## config.mk

```make
export PLATFORM = asap7
export DESIGN_NAME = motor_drive_ctrl
export DESIGN_NICKNAME = d
export VERILOG_FILES = /design/src/rtl/motor_drive_ctrl_pkg.sv /design/src/rtl/motor_drive_ctrl_pwm_gen.sv /design/src/rtl/motor_drive_ctrl.sv
export SDC_FILE = /design/constraint.sdc
export NUM_CORES = 1
export LEC_CHECK = 0
export ABC_AREA = 1
export BUFFER_PORTS_ARGS = -buffer_cell BUFx2_ASAP7_75t_R
export CAP_MARGIN = 40
export CORE_AREA = 1.5 1.5 12.6 17.2
export CORNER = TC
export DETAILED_ROUTE_END_ITERATION = 8
export DIE_AREA = 0 0 14.1 18.7
export PLACE_DENSITY = 0.71
export SYNTH_ARGS = -nofsm -noshare
export SYNTH_HDL_FRONTEND = slang
export SYNTH_SLANG_ARGS = --single-unit
```

## constraint.sdc

```tcl
# times in ps, capacitances in fF
create_clock -name clk -period 413 [get_ports clk]
set_input_delay 41.3 -clock clk [delete_from_list [all_inputs] [get_ports clk]]
set_output_delay 41.3 -clock clk [all_outputs]
set_load 2 [all_outputs]
```

## src/rtl/motor_drive_ctrl_pkg.sv

```systemverilog
// Shared encodings for the motor drive controller: parser command codes,
// per-wheel direction codes, FSM states and the command-decoding helpers.
package motor_drive_ctrl_pkg;

  // Command codes, identical to the values the Bluetooth command parser emits
  typedef enum logic [2:0] {
    MAN_STOP  = 3'b000,
    MAN_FWD   = 3'b001,
    MAN_BWD   = 3'b010,
    MAN_LEFT  = 3'b011,
    MAN_RIGHT = 3'b100,
    MAN_AUTO  = 3'b110
  } cmd_e;

  // One-hot style wheel direction: bit 0 drives IN1, bit 1 drives IN2, never both
  typedef enum logic [1:0] {
    DIR_OFF = 2'b00,
    DIR_FWD = 2'b01,
    DIR_REV = 2'b10
  } dir_e;

  typedef enum logic [1:0] {
    ST_IDLE = 2'b00,
    ST_DEAD = 2'b01,
    ST_RUN  = 2'b10
  } state_e;

  // Picks the manual or auto command and folds every code that is not a
  // drive command (101, 110, 111, including AUTO on the auto input) into STOP
  function automatic cmd_e resolveCmd(input logic [2:0] manCmd, input logic [2:0] autoCmd);
    logic [2:0] effective;
    effective = (manCmd == MAN_AUTO) ? autoCmd : manCmd;
    case (effective)
      MAN_FWD:   resolveCmd = MAN_FWD;
      MAN_BWD:   resolveCmd = MAN_BWD;
      MAN_LEFT:  resolveCmd = MAN_LEFT;
      MAN_RIGHT: resolveCmd = MAN_RIGHT;
      default:   resolveCmd = MAN_STOP;
    endcase
  endfunction

  // Left wheel turns backwards for BWD and for a LEFT pivot
  function automatic dir_e leftDir(input cmd_e cmd);
    case (cmd)
      MAN_FWD:   leftDir = DIR_FWD;
      MAN_BWD:   leftDir = DIR_REV;
      MAN_LEFT:  leftDir = DIR_REV;
      MAN_RIGHT: leftDir = DIR_FWD;
      default:   leftDir = DIR_OFF;
    endcase
  endfunction

  // Right wheel turns backwards for BWD and for a RIGHT pivot
  function automatic dir_e rightDir(input cmd_e cmd);
    case (cmd)
      MAN_FWD:   rightDir = DIR_FWD;
      MAN_BWD:   rightDir = DIR_REV;
      MAN_LEFT:  rightDir = DIR_FWD;
      MAN_RIGHT: rightDir = DIR_REV;
      default:   rightDir = DIR_OFF;
    endcase
  endfunction

endpackage

```

## src/rtl/motor_drive_ctrl_pwm_gen.sv

```systemverilog
// Free-running PWM generator shared by both wheels. The duty is latched only
// at the end of a period so the pulse shape never tears mid-period, except
// when the controller forces the output off, which clears it immediately.
module motor_drive_ctrl_pwm_gen #(
  parameter int PWM_PERIOD = 5000,
  parameter int DW         = $clog2(PWM_PERIOD + 1)
) (
  input  logic          i_clk,
  input  logic          i_rst,
  input  logic          i_run,
  input  logic          i_forceOff,
  input  logic [DW-1:0] i_duty,
  output logic          o_en,
  output logic [DW-1:0] o_dutyActive
);

  localparam logic [DW-1:0] CNT_LAST = DW'(PWM_PERIOD - 1);

  logic [DW-1:0] r_cnt;
  logic [DW-1:0] r_dutyActive;
  logic          r_en;
  logic [DW-1:0] w_cntNext;
  logic [DW-1:0] w_dutyActiveNext;

  // Next counter value and next latched duty (force-off beats the period latch)
  always_comb begin
    w_cntNext        = (r_cnt == CNT_LAST) ? '0 : r_cnt + DW'(1);
    w_dutyActiveNext = r_dutyActive;
    if (i_forceOff) begin
      w_dutyActiveNext = '0;
    end else if (r_cnt == CNT_LAST) begin
      w_dutyActiveNext = i_duty;
    end
  end

  // Enable is computed from the next counter/duty so it lines up with them
  always_ff @(posedge i_clk or negedge i_rst) begin
    if (!i_rst) begin
      r_cnt        <= '0;
      r_dutyActive <= '0;
      r_en         <= 1'b0;
    end else begin
      r_cnt        <= w_cntNext;
      r_dutyActive <= w_dutyActiveNext;
      r_en         <= i_run && (w_cntNext < w_dutyActiveNext);
    end
  end

  assign o_en         = r_en;
  assign o_dutyActive = r_dutyActive;

endmodule

```

## src/rtl/motor_drive_ctrl.sv

```systemverilog
// Dual H-bridge drive controller: decodes the parser (or HuskyLens auto)
// command into wheel directions, ramps a shared PWM duty while running and
// inserts a coast interval whenever a wheel has to change direction.
module motor_drive_ctrl
  import motor_drive_ctrl_pkg::*;
#(
  parameter int PWM_PERIOD  = 5000,
  parameter int DUTY_START  = 2000,
  parameter int DUTY_MAX    = 4000,
  parameter int RAMP_STEP   = 100,
  parameter int RAMP_TICKS  = 100000,
  parameter int DEAD_CYCLES = 100000
) (
  input  logic                               clk,
  input  logic                               rst,
  input  logic [2:0]                         man_motor_state,
  input  logic [2:0]                         auto_motor_state,
  output logic                               motor_l_in1,
  output logic                               motor_l_in2,
  output logic                               motor_r_in1,
  output logic                               motor_r_in2,
  output logic                               motor_l_en,
  output logic                               motor_r_en,
  output logic                               moving,
  output logic [$clog2(PWM_PERIOD+1)-1:0]    duty_level
);

  localparam int DW  = $clog2(PWM_PERIOD + 1);
  localparam int TW  = $clog2(RAMP_TICKS + 1);
  localparam int DCW = $clog2(DEAD_CYCLES + 1);

  localparam logic [DW-1:0]  DUTY_START_W = DW'(DUTY_START);
  localparam logic [DW-1:0]  DUTY_MAX_W   = DW'(DUTY_MAX);
  localparam logic [TW-1:0]  TICK_LAST    = TW'(RAMP_TICKS - 1);
  localparam logic [DCW-1:0] DEAD_LOAD    = DCW'(DEAD_CYCLES - 1);

  cmd_e           r_cmdQ;
  state_e         r_state;
  dir_e           r_dirL;
  dir_e           r_dirR;
  logic [DW-1:0]  r_duty;
  logic [TW-1:0]  r_tick;
  logic [DCW-1:0] r_dead;

  state_e         w_stateNext;
  dir_e           w_dirLNext;
  dir_e           w_dirRNext;
  dir_e           w_cmdDirL;
  dir_e           w_cmdDirR;
  logic [DW-1:0]  w_dutyNext;
  logic [DW-1:0]  w_dutyRamp;
  logic [TW-1:0]  w_tickNext;
  logic [DCW-1:0] w_deadNext;
  logic           w_en;
  logic [DW-1:0]  w_dutyActive;

  // Resolve manual/auto selection once per cycle; the FSM only sees this copy
  always_ff @(posedge clk or negedge rst) begin
    if (!rst) begin
      r_cmdQ <= MAN_STOP;
    end else begin
      r_cmdQ <= resolveCmd(man_motor_state, auto_motor_state);
    end
  end

  // Next state, applied directions, ramped duty and the tick/dead counters
  always_comb begin
    w_stateNext = r_state;
    w_dirLNext  = r_dirL;
    w_dirRNext  = r_dirR;
    w_dutyNext  = r_duty;
    w_tickNext  = r_tick;
    w_deadNext  = r_dead;
    w_cmdDirL   = leftDir(r_cmdQ);
    w_cmdDirR   = rightDir(r_cmdQ);
    w_dutyRamp  = (32'(r_duty) + 32'(RAMP_STEP) >= 32'(DUTY_MAX)) ? DUTY_MAX_W
                                                                  : r_duty + DW'(RAMP_STEP);
    case (r_state)
      ST_IDLE: begin
        w_dirLNext = DIR_OFF;
        w_dirRNext = DIR_OFF;
        w_dutyNext = '0;
        w_tickNext = '0;
        if (r_cmdQ != MAN_STOP) begin
          w_stateNext = ST_RUN;
          w_dirLNext  = w_cmdDirL;
          w_dirRNext  = w_cmdDirR;
          w_dutyNext  = DUTY_START_W;
        end
      end
      ST_RUN: begin
        if (r_cmdQ == MAN_STOP) begin
          w_stateNext = ST_IDLE;
          w_dirLNext  = DIR_OFF;
          w_dirRNext  = DIR_OFF;
          w_dutyNext  = '0;
          w_tickNext  = '0;
        end else if ((w_cmdDirL != r_dirL) || (w_cmdDirR != r_dirR)) begin
          w_stateNext = ST_DEAD;
          w_dirLNext  = DIR_OFF;
          w_dirRNext  = DIR_OFF;
          w_dutyNext  = '0;
          w_tickNext  = '0;
          w_deadNext  = DEAD_LOAD;
        end else if (r_tick == TICK_LAST) begin
          w_tickNext = '0;
          w_dutyNext = w_dutyRamp;
        end else begin
          w_tickNext = r_tick + TW'(1);
        end
      end
      ST_DEAD: begin
        w_dirLNext = DIR_OFF;
        w_dirRNext = DIR_OFF;
        w_dutyNext = '0;
        w_tickNext = '0;
        if (r_dead == '0) begin
          if (r_cmdQ == MAN_STOP) begin
            w_stateNext = ST_IDLE;
          end else begin
            w_stateNext = ST_RUN;
            w_dirLNext  = w_cmdDirL;
            w_dirRNext  = w_cmdDirR;
            w_dutyNext  = DUTY_START_W;
          end
        end else begin
          w_deadNext = r_dead - DCW'(1);
        end
      end
      default: begin
        w_stateNext = ST_IDLE;
        w_dirLNext  = DIR_OFF;
        w_dirRNext  = DIR_OFF;
        w_dutyNext  = '0;
        w_tickNext  = '0;
        w_deadNext  = '0;
      end
    endcase
  end

  // Register the FSM so the bridge pins come straight from flops
  always_ff @(posedge clk or negedge rst) begin
    if (!rst) begin
      r_state <= ST_IDLE;
      r_dirL  <= DIR_OFF;
      r_dirR  <= DIR_OFF;
      r_duty  <= '0;
      r_tick  <= '0;
      r_dead  <= '0;
    end else begin
      r_state <= w_stateNext;
      r_dirL  <= w_dirLNext;
      r_dirR  <= w_dirRNext;
      r_duty  <= w_dutyNext;
      r_tick  <= w_tickNext;
      r_dead  <= w_deadNext;
    end
  end

  motor_drive_ctrl_pwm_gen #(
    .PWM_PERIOD (PWM_PERIOD),
    .DW         (DW)
  ) u_pwmGen (
    .i_clk        (clk),
    .i_rst        (rst),
    .i_run        (w_stateNext == ST_RUN),
    .i_forceOff   (w_stateNext != ST_RUN),
    .i_duty       (w_dutyNext),
    .o_en         (w_en),
    .o_dutyActive (w_dutyActive)
  );

  assign motor_l_in1 = (r_dirL == DIR_FWD);
  assign motor_l_in2 = (r_dirL == DIR_REV);
  assign motor_r_in1 = (r_dirR == DIR_FWD);
  assign motor_r_in2 = (r_dirR == DIR_REV);
  assign motor_l_en  = w_en;
  assign motor_r_en  = w_en;
  assign moving      = (r_state == ST_RUN);
  assign duty_level  = w_dutyActive;

endmodule
```

==> impl_metrics.json, run 1 <==
{
  "crit_path_end_kind": "flop",
  "setup_viol": 0,
  "place_inst": 882,
  "yosys_warnings": 1,
  "power.switching_uw": 327,
  "synthToLayoutAreaGrowth_pct": 19.2,
  "switching_share": 0.442,
  "clk_pin_slew_ps": 26,
  "synth_top_flop_cell": "DFFASRHQNx1",
  "grt_overflow_total": 0,
  "cts_max_level": 3,
  "root_buffer": "BUFx4",
  "timing.rr.start": "r_cmdQ[2]",
  "cts_num_sinks": 83,
  "cp_max_fo": 6,
  "grt_first_pass_wirelength_um": 2560,
  "critical_path_arrival_ps": 458,
  "slew_headroom": 0.448,
  "cts_tree": "done",
  "netlist_area_um2": 84.1,
  "fp.dieH_um": 18.7,
  "fmax_mhz": 2440,
  "period_share": 0.994,
  "vdd_ir_drop_max_v": 0.00453,
  "rr_worst_depth": 15,
  "synth_top_area_share": 0.374,
  "num_vias": 5728,
  "p_leak_nw": 78.1,
  "skew_ps": 7.00,
  "start_util": 0.494,
  "dieArea_um2": 264,
  "synthArstFlopShare": 1.00,
  "ys_seq_area_frac": 0.374,
  "clock_latency_ps": 68,
  "seqPwrFrac": 0.315,
  "r2r-end": "u_pwmGen.o_en",
  "drt_wl_total_um": 1570,
  "synth_area_leaders": "DFFASRHQNx1 (37%), NAND2x1 (8.5%), NOR2x1 (8.0%)",
  "p_per_area_nw_per_um2": 7370,
  "fin_util": 0.589,
  "outcome": "completed",
  "rows": 57,
  "ios": 28,
  "period_minus_slack_ps": 410,
  "wire_per_inst_um": 1.69,
  "critPathLaunch": "r_cmdQ[2]",
  "final_max_slew_viol_count": 0,
  "yosysTopAreaCell": "DFFASRHQNx1",
  "core-area_um2": 170,
  "synthTopCellsByCount": "INVx1 (108), DFFASRHQNx1 (83), NAND2x1 (82)",
  "remaining_drc_errors": 0,
  "fin_cells": 931,
  "gp_congestion": 0.572,
  "syn_area_per_cell_um2": 0.133,
  "nFillCells": 900,
  "grt_pass1_vias": 5561,
  "ys_ff_latch": 83,
  "required_ps": 461,
  "firstDrtPassIters": 4,
  "port_buffers": 27,
  "ant_nets": 0,
  "grt.total_usage": 0.0734,
  "pre_cts_ws_ps": -8.61,
  "tightest_slew_ps": 177,
  "cap_violations": 0,
  "clkPwrFrac": 0.184,
  "p_comb_frac": 0.501,
  "nets": 820,
  "yosysUniqueCellTypes": 40,
  "vias_per_cell": 6.15,
  "hp-class": "in2reg",
  "reg2reg_slack_ps": 3,
  "crit_type": "reg2reg",
  "netlist_instances": 634,
  "intPower_uw": 412,
  "drive_gt1_frac": 0.268,
  "die_x_um": 14.1,
  "rsz0062_at_grt": "yes",
  "n_antenna_cell": 0,
  "crit_path_end": "u_pwmGen.o_en",
  "crit_path_start_kind": "flop",
  "grt_max_degree": 50,
  "finalHoldViolCount": 0,
  "initialDrtViolationCount": 120,
  "cts_buffer_depth": 2,
  "yosysMostFrequentCell": "INVx1",
  "layout_setup_ws_ps": 2.68,
  "hpwl_um": 1250,
  "numCtsBuffers": 9
}
critical path: stages (launching register included):
cell	delay [ps]
DFFASRHQNx1	69
BUFx6f	27
AOI21x1	22
BUFx3	27
OAI21x1	10
NAND2x1	22
NAND3x2	18
NOR2x2	29
NOR2x2	29
AOI21x1	27
OAI21x1	27
NAND2x1	21
OAI21x1	15
AOI21x1	18
OAI21x1	17
NOR2x2	12
through the flow:
stage               TNS, ps  total power [mW]  instance area [um2]  hold WS [ps]
global placement          0             0.575                 95.2          63.0
floorplan                 0             0.519                 87.7          20.1
global route          -8.98             0.768                  100          4.50
detailed placement    -8.61             0.580                 95.2          64.8
CTS                       0             0.726                 97.8          5.61
finish                    0             0.739                  100          6.06
cells in the final DEF (no fill, tap or decap), types with 3 or more instances in the layout:
cell type,count
NOR2x1,73
INVx3,6
INVx2,7
AOI21x1,28
BUFx3,59
AND3x1,30
AO32x1,8
NOR3x1,8
AOI22x1,3
INVx1,106
BUFx4,9
OA21x2,11
BUFx6f,8
OAI21x1,37
NOR2x2,17
NAND2x1,80
AO21x1,24
AND2x2,22
NAND2x2,12
DFFASRHQNx1,83
OR3x1,4
XOR2x2,23
NAND3x1,20
TIEHIx1,83
OAI22x1,4
BUFx2,30
power by group through the flow:
stage                     Sequential (mW)  Combinational [mW]  Clock [mW]
after floorplan                     0.238               0.280           0
after global placement              0.238               0.337           0
after detailed placement            0.240               0.341           0
after CTS                           0.234               0.355       0.137
after global routing                0.235               0.388       0.144
final                               0.233               0.370       0.136
routing by layer:
| metal | track usage | wire length, um | vias up |
|---|---|---|---|
| M1 | - | - | 2270 |
| M2 | 0.147 | 540 | 3207 |
| M3 | 0.174 | 907 | 224 |
| M4 | 0.0158 | 98 | 27 |
| M5 | 0.0150 | 25 | 0 |
| M6 | 0 | 0 | 0 |
| M7 | 0 | 0 | - |
cells by family (layout without fill, tap and decap cells):
logic type      count (synthesis)  count (layout)  share of synthesized area
simple gates                  278             278                      0.340
xor+xnor                       25              25                     0.0477
buf+inv                       126             227                     0.0754
other cells                     1              83                   0.000520
fa+ha+maj                       1               1                    0.00156
flops                          83              83                      0.374
compound gates                120             120                      0.160
repair_timing:
item | CTS | global route
setup buffers | 8 | 23
hold buffers | 1 | 0
setup endpoints to repair | 1 | 2
pin swaps | 6 | 24
gates cloned | 0 | 1
gates resized for setup | 6 | 9
endpoints found under the hold margin | 2 | 0
layout make-up:
type / instances / area [um2] / share of cell area
Sequential cell: 83 / 31.5 / 0.314
Timing Repair Buffer: 96 / 8.44 / 0.0842
Multi-Input combinational cell: 424 / 46.7 / 0.466
Tap cell: 114 / 3.32 / 0.0332
Tie cell: 83 / 3.63 / 0.0362
Clock inverter: 6 / 0.496 / 0.00494
Clock buffer: 10 / 0.991 / 0.00989
Inverter: 115 / 5.19 / 0.0518
sequential cells by signal, summed over array words and instances, names as in the netlist:
name and flops:
u_pwmGen.r_cnt 13, r_dead 17, r_dirR 2, r_tick 17, r_cmdQ 3, u_pwmGen.o_en 1, u_pwmGen.o_dutyActive 13, r_dirL 2
r_duty 13, r_state 2
how the worst min path moves through the flow:
stage                                   start    endpoint  slack (ps)  depth (start not counted)
after floorplan                           rst   r_cmdQ[0]          20                          0
after global placement             r_dead[15]  r_dead[15]          63                          1
after detailed placement           r_dead[15]  r_dead[15]          65                          1
after CTS                  man_motor_state[2]   r_cmdQ[1]           6                          3
after global routing      auto_motor_state[2]   r_cmdQ[1]           5                          3
final                      man_motor_state[2]   r_cmdQ[1]           6                          3
No activity file was read; power rests on OpenSTA's default activity.
==> run 2, diff against run 1 <==
==> constraint.sdc (replaced) <==
# times in ps, capacitances in fF
create_clock -name clk -period 413 [get_ports clk]
set_input_delay 0 -clock clk [delete_from_list [all_inputs] [get_ports clk]]
set_output_delay 0 -clock clk [all_outputs]
set_load 2 [all_outputs]
==> impl_metrics.json, run 2 (synthesis gave the netlist of run 1 again) <==
{
  "outcome": "completed",
  "p_total_uw": 748,
  "crit_type": "reg2reg",
  "reg.largest.list": "r_dead (17), r_tick (17)",
  "p_per_area_nw_per_um2": 7390,
  "gp_congestion": 0.574,
  "period_share": 0.983,
  "drt_wl_total_um": 1540,
  "fp.dieH_um": 18.7,
  "numCtsBuffers": 9,
  "crit_path_end_kind": "flop",
  "rows": 57,
  "reg2reg_slack_ps": 7,
  "slew_headroom": 0.533,
  "initialDrtViolationCount": 100,
  "crit_path_start_kind": "flop",
  "drive_gt1_frac": 0.281,
  "cp_max_fo": 5,
  "postLayoutCellArea_um2": 101,
  "nets": 833,
  "place_inst": 881,
  "grt.total_usage": 0.0735,
  "grt_pass1_vias": 5570,
  "cts_max_level": 3,
  "remaining_drc_errors": 0,
  "critical_path_arrival_ps": 454,
  "grt_first_pass_wirelength_um": 2570,
  "final_common_cell": "INVx1",
  "firstDrtPassIters": 3,
  "ios": 28,
  "skew_ps": 5.66,
  "tightest_slew_ps": 149,
  "place_area_um2": 95.2,
  "rsz0062_at_grt": "yes",
  "nFillCells": 935,
  "cts_num_sinks": 83,
  "ant_nets": 0,
  "finalHoldViolCount": 0,
  "fin_cells": 944,
  "vdd_ir_drop_max_v": 0.00524,
  "n_antenna_cell": 0,
  "synthToLayoutAreaGrowth_pct": 20.4,
  "hp-class": "in2async",
  "port_buffers": 27,
  "cts_buffer_depth": 2,
  "grt_max_degree": 53,
  "clk_pin_slew_ps": 28,
  "vias_per_cell": 6.08,
  "grt_overflow_total": 0,
  "wire_per_inst_um": 1.63,
  "p_leak_nw": 78.9,
  "final_cell_mix": "INVx1 (104), DFFASRHQNx1 (83), TIEHIx1 (83)",
  "dieArea_um2": 264,
  "cts_tree": "done",
  "period_minus_slack_ps": 406,
  "root_buffer": "BUFx4",
  "cap_violations": 0,
  "required_ps": 461,
  "clock_latency_ps": 66,
  "core-area_um2": 170,
  "num_vias": 5736,
  "final_max_slew_viol_count": 0,
  "die_x_um": 14.1,
  "fmax_mhz": 2460,
  "setup_viol": 0,
  "whs_ps": 1.67,
  "start_util": 0.494,
  "hpwl_um": 1230
}
==> run 2: changes by cell type in the layout (fill, tap and decap cells not counted), sizes merged <==
cell	delta
BUF	+14
INV	-1
==> run 2: final timing paths <==
path | from | endpoint | cells after the start
setup / recovery | u_pwmGen.r_cnt[1] | u_pwmGen.o_en | 13
hold / removal | rst | r_dead[6] | 5
setup reg to reg | u_pwmGen.r_cnt[1] | u_pwmGen.o_en | 13
hold reg to reg | r_duty[1] | r_duty[1] | 1
max in group asynchronous | rst | r_tick[0] | 5
min in group clk | man_motor_state[1] | r_cmdQ[1] | 6
==> run 2: worst max-delay path, cell delays in order, from the launching register on <==
cell	delay, ps
DFFASRHQNx1	68
NOR2x1	28
NAND3x1	29
NOR3x1	23
NAND2x1	28
NOR2x2	23
NAND3x1	27
BUFx3	25
XOR2x2	31
XOR2x2	36
AOI21x1	15
NAND2x2	20
NOR3x1	19
NOR2x2	12
==> run 2: area by class of cell <==
| type | instances | area [um2] | area share |
|---|---|---|---|
| Inverter | 115 | 5.22 | 0.0516 |
| Clock buffer | 11 | 1.06 | 0.0105 |
| Tie cell | 83 | 3.63 | 0.0359 |
| Tap cell | 114 | 3.32 | 0.0328 |
| Sequential cell | 83 | 31.5 | 0.311 |
| Clock inverter | 5 | 0.467 | 0.00461 |
| Timing Repair Buffer | 109 | 9.40 | 0.0929 |
| Multi-Input combinational cell | 424 | 46.7 | 0.461 |
==> run 2: power breakdown <==
part | internal, mW | leakage [nW] | switching (mW)
combinational | 0.168 | 64.7 | 0.209
clock | 0.0506 | 1.77 | 0.0876
sequential | 0.202 | 12.4 | 0.0308
total | 0.421 | 78.9 | 0.327
==> run 2: per-stage QoR <==
stage / util / setup TNS, ps / setup WS [ps]
floorplan: - / 0 / 0.342
global placement: 0.559 / 0 / 1.64
detailed placement: 0.559 / -12.2 / -12.2
CTS: 0.581 / 0 / 0.500
global route: 0.594 / -6.85 / -4.33
finish: 0.594 / 0 / 7.11
==> run 2: timing repair <==
item,in CTS,in global routing
cloned,0,0
pin swaps,5,18
setup buffers,6,23
hold buffers,18,0
endpoints found under the hold margin,34,0
setup endpoints to repair,1,4
resized for setup,3,9
==> run 2: metal layers <==
metal  GRT usage  vias up  wire (um)
M7             0        -          0
M5        0.0138        0         19
M3         0.169      199        888
M4        0.0145       17         79
M2         0.155     3223        553
M6             0        0          0
M1             -     2297          -
==> run 3, diff against run 2 <==
CORE_AREA = 1.5 1.5 14.6 14.8   (was 1.5 1.5 12.6 17.2)
DIE_AREA = 0 0 16.1 16.3   (was 0 0 14.1 18.7)
==> impl_metrics.json, run 3 (synthesis gave the netlist of run 1 again) <==
{
  "wire_per_inst_um": 1.69,
  "seq_area_um2": 31.5,
  "crit_path_start_kind": "flop",
  "r2r-end": "u_pwmGen.o_en",
  "cts_buffer_depth": 2,
  "cts_num_sinks": 83,
  "cp_top_family": "simple AND/OR/NAND/NOR gates",
  "reg.largest.list": "r_dead (17), r_tick (17)",
  "nets": 834,
  "drt_wl_total_um": 1570,
  "critical-path-max-stage-delay_ps": 70,
  "final_cell_mix": "INVx1 (106), DFFASRHQNx1 (83), TIEHIx1 (83)",
  "cp_slowest_cell": "DFFASRHQNx1",
  "grt_first_pass_wirelength_um": 2570,
  "p_comb_frac": 0.498,
  "crit_chain": "NOR2x2 -> NAND2x2 -> NOR2x2 -> NAND2x1 -> NOR2x2 -> NAND2x2 -> BUFx3 -> NAND3x1 -> AOI21x1 -> AOI21x1 -> NAND2x1 -> AOI21x1 -> NAND3x1 -> NOR3x1 -> NOR2x2",
  "required_ps": 461,
  "intPower_uw": 424,
  "p_per_area_nw_per_um2": 7410,
  "ios": 28,
  "critical_path_depth": 15,
  "period_minus_slack_ps": 401,
  "final_common_cell": "INVx1",
  "critical_path_arrival_ps": 449,
  "cap_violations": 0,
  "rr_worst_depth": 15,
  "crit_type": "reg2reg",
  "grt.total_usage": 0.0740,
  "num_vias": 5847,
  "core-area_um2": 169,
  "synthToLayoutAreaGrowth_pct": 19.8,
  "final_max_slew_viol_count": 0,
  "start_util": 0.497,
  "cts_tree": "done",
  "drive_gt1_frac": 0.281,
  "cp_max_fo": 8,
  "clk_pin_slew_ps": 27,
  "die_x_um": 16.1,
  "ant_nets": 0,
  "switching_share": 0.432,
  "cts_max_level": 3,
  "firstDrtPassIters": 2,
  "seqPwrFrac": 0.312,
  "crit_path_end": "u_pwmGen.o_en",
  "remaining_drc_errors": 0,
  "hp-class": "in2async",
  "n_antenna_cell": 0,
  "cp_num_buf_inv": 1,
  "crit_path_end_kind": "flop",
  "vias_per_cell": 6.31,
  "timing.rr.start": "r_tick[1]",
  "nFillCells": 902,
  "power.switching_uw": 323,
  "tightest_slew_ps": 147,
  "rows": 48,
  "skew_ps": 5.16,
  "wl_m4_um": 109,
  "grt_overflow_total": 0,
  "multiInputGateArea_um2": 46.9,
  "vdd_ir_drop_max_v": 0.00283,
  "critPathLaunch": "r_tick[1]",
  "root_buffer": "BUFx4",
  "fp.dieH_um": 16.3,
  "initialDrtViolationCount": 112,
  "grt_pass1_vias": 5548,
  "dieArea_um2": 262,
  "p_leak_nw": 78.5,
  "cp_common_cell": "NOR2x2",
  "rsz0062_at_grt": "yes",
  "numCtsBuffers": 9,
  "whs_ps": 5.84,
  "finalHoldViolCount": 0,
  "port_buffers": 27,
  "clkPwrFrac": 0.190,
  "dr_wl_m3_um": 819,
  "clock_latency_ps": 67,
  "grt_max_degree": 53,
  "slew_headroom": 0.540,
  "setup_viol": 0,
  "wirelength_m2_um": 597,
  "gp_congestion": 0.552,
  "outcome": "completed",
  "reg2reg_slack_ps": 12,
  "p_total_uw": 747,
  "period_share": 0.972,
  "fmax_mhz": 2490,
  "hpwl_um": 1210
}
[run 3: cell types whose count changed in the layout (fill, tap and decap cells not counted), sizes merged]
cell and change:
INV -1, BUF +1
[run 3: area by class of cell]
class                   instances  area share
repair buffers                110      0.0915
flip-flops and latches         83       0.312
well taps                      96      0.0278
inverters                     115      0.0515
clock buffers                  11      0.0126
multi-input cells             424       0.465
tie cells                      83      0.0360
clock inverters                 4     0.00304
[run 3: per-layer routing]
metal  share of wire  global-route usage  up-vias
M4             0.070              0.0143       29
M5             0.024              0.0210        0
M7                 0                   0        -
M6                 0                   0        0
M3              0.52               0.157      233
M1                 -                   -     2297
M2              0.38               0.166     3288
[run 3: per-stage QoR]
stage               instances  setup slack [ps]  area [um2]  TNS [ps]  utilization
global route              926             -5.73         101     -5.73        0.595
floorplan                 716             0.342        87.7         0            -
CTS                       907             0.409        98.4         0        0.581
finish                    926              11.5         101         0        0.595
detailed placement        864             -12.9        94.7     -12.9        0.559
global placement          864             -3.47        94.7     -3.47        0.559
[run 3: worst min path at each step]
stage,from,to,slack [ps],depth (start not counted)
3_5_place_dp,rst,r_dead[2],31,1
2_1_floorplan,rst,r_cmdQ[0],-21,0
6_report,rst,r_duty[0],6,5
3_3_place_gp,rst,r_dead[2],31,1
4_1_cts,man_motor_state[0],r_cmdQ[0],4,6
5_1_grt,man_motor_state[1],r_cmdQ[1],6,6
[run 3: tightest hold or removal path, stage by stage]
cell	delay (ps)
BUFx2	13
BUFx2	15
BUFx2	15
BUFx2	20
BUFx6f	43
[run 3: timing repair]
item / CTS / global route
setup buffers: 9 / 19
endpoints found under the setup margin: 1 / 2
gates resized for setup: 1 / 10
hold buffers: 19 / 0
pin swaps: 6 / 26
endpoints found under the hold margin: 34 / 0
[run 3: power by group through the flow]
stage	logic, mW	clock network [mW]	registers [mW]
after floorplan	0.280	0	0.238
after global placement	0.336	0	0.238
after detailed placement	0.339	0	0.240
after CTS	0.355	0.145	0.233
after global routing	0.391	0.153	0.235
final	0.372	0.142	0.233
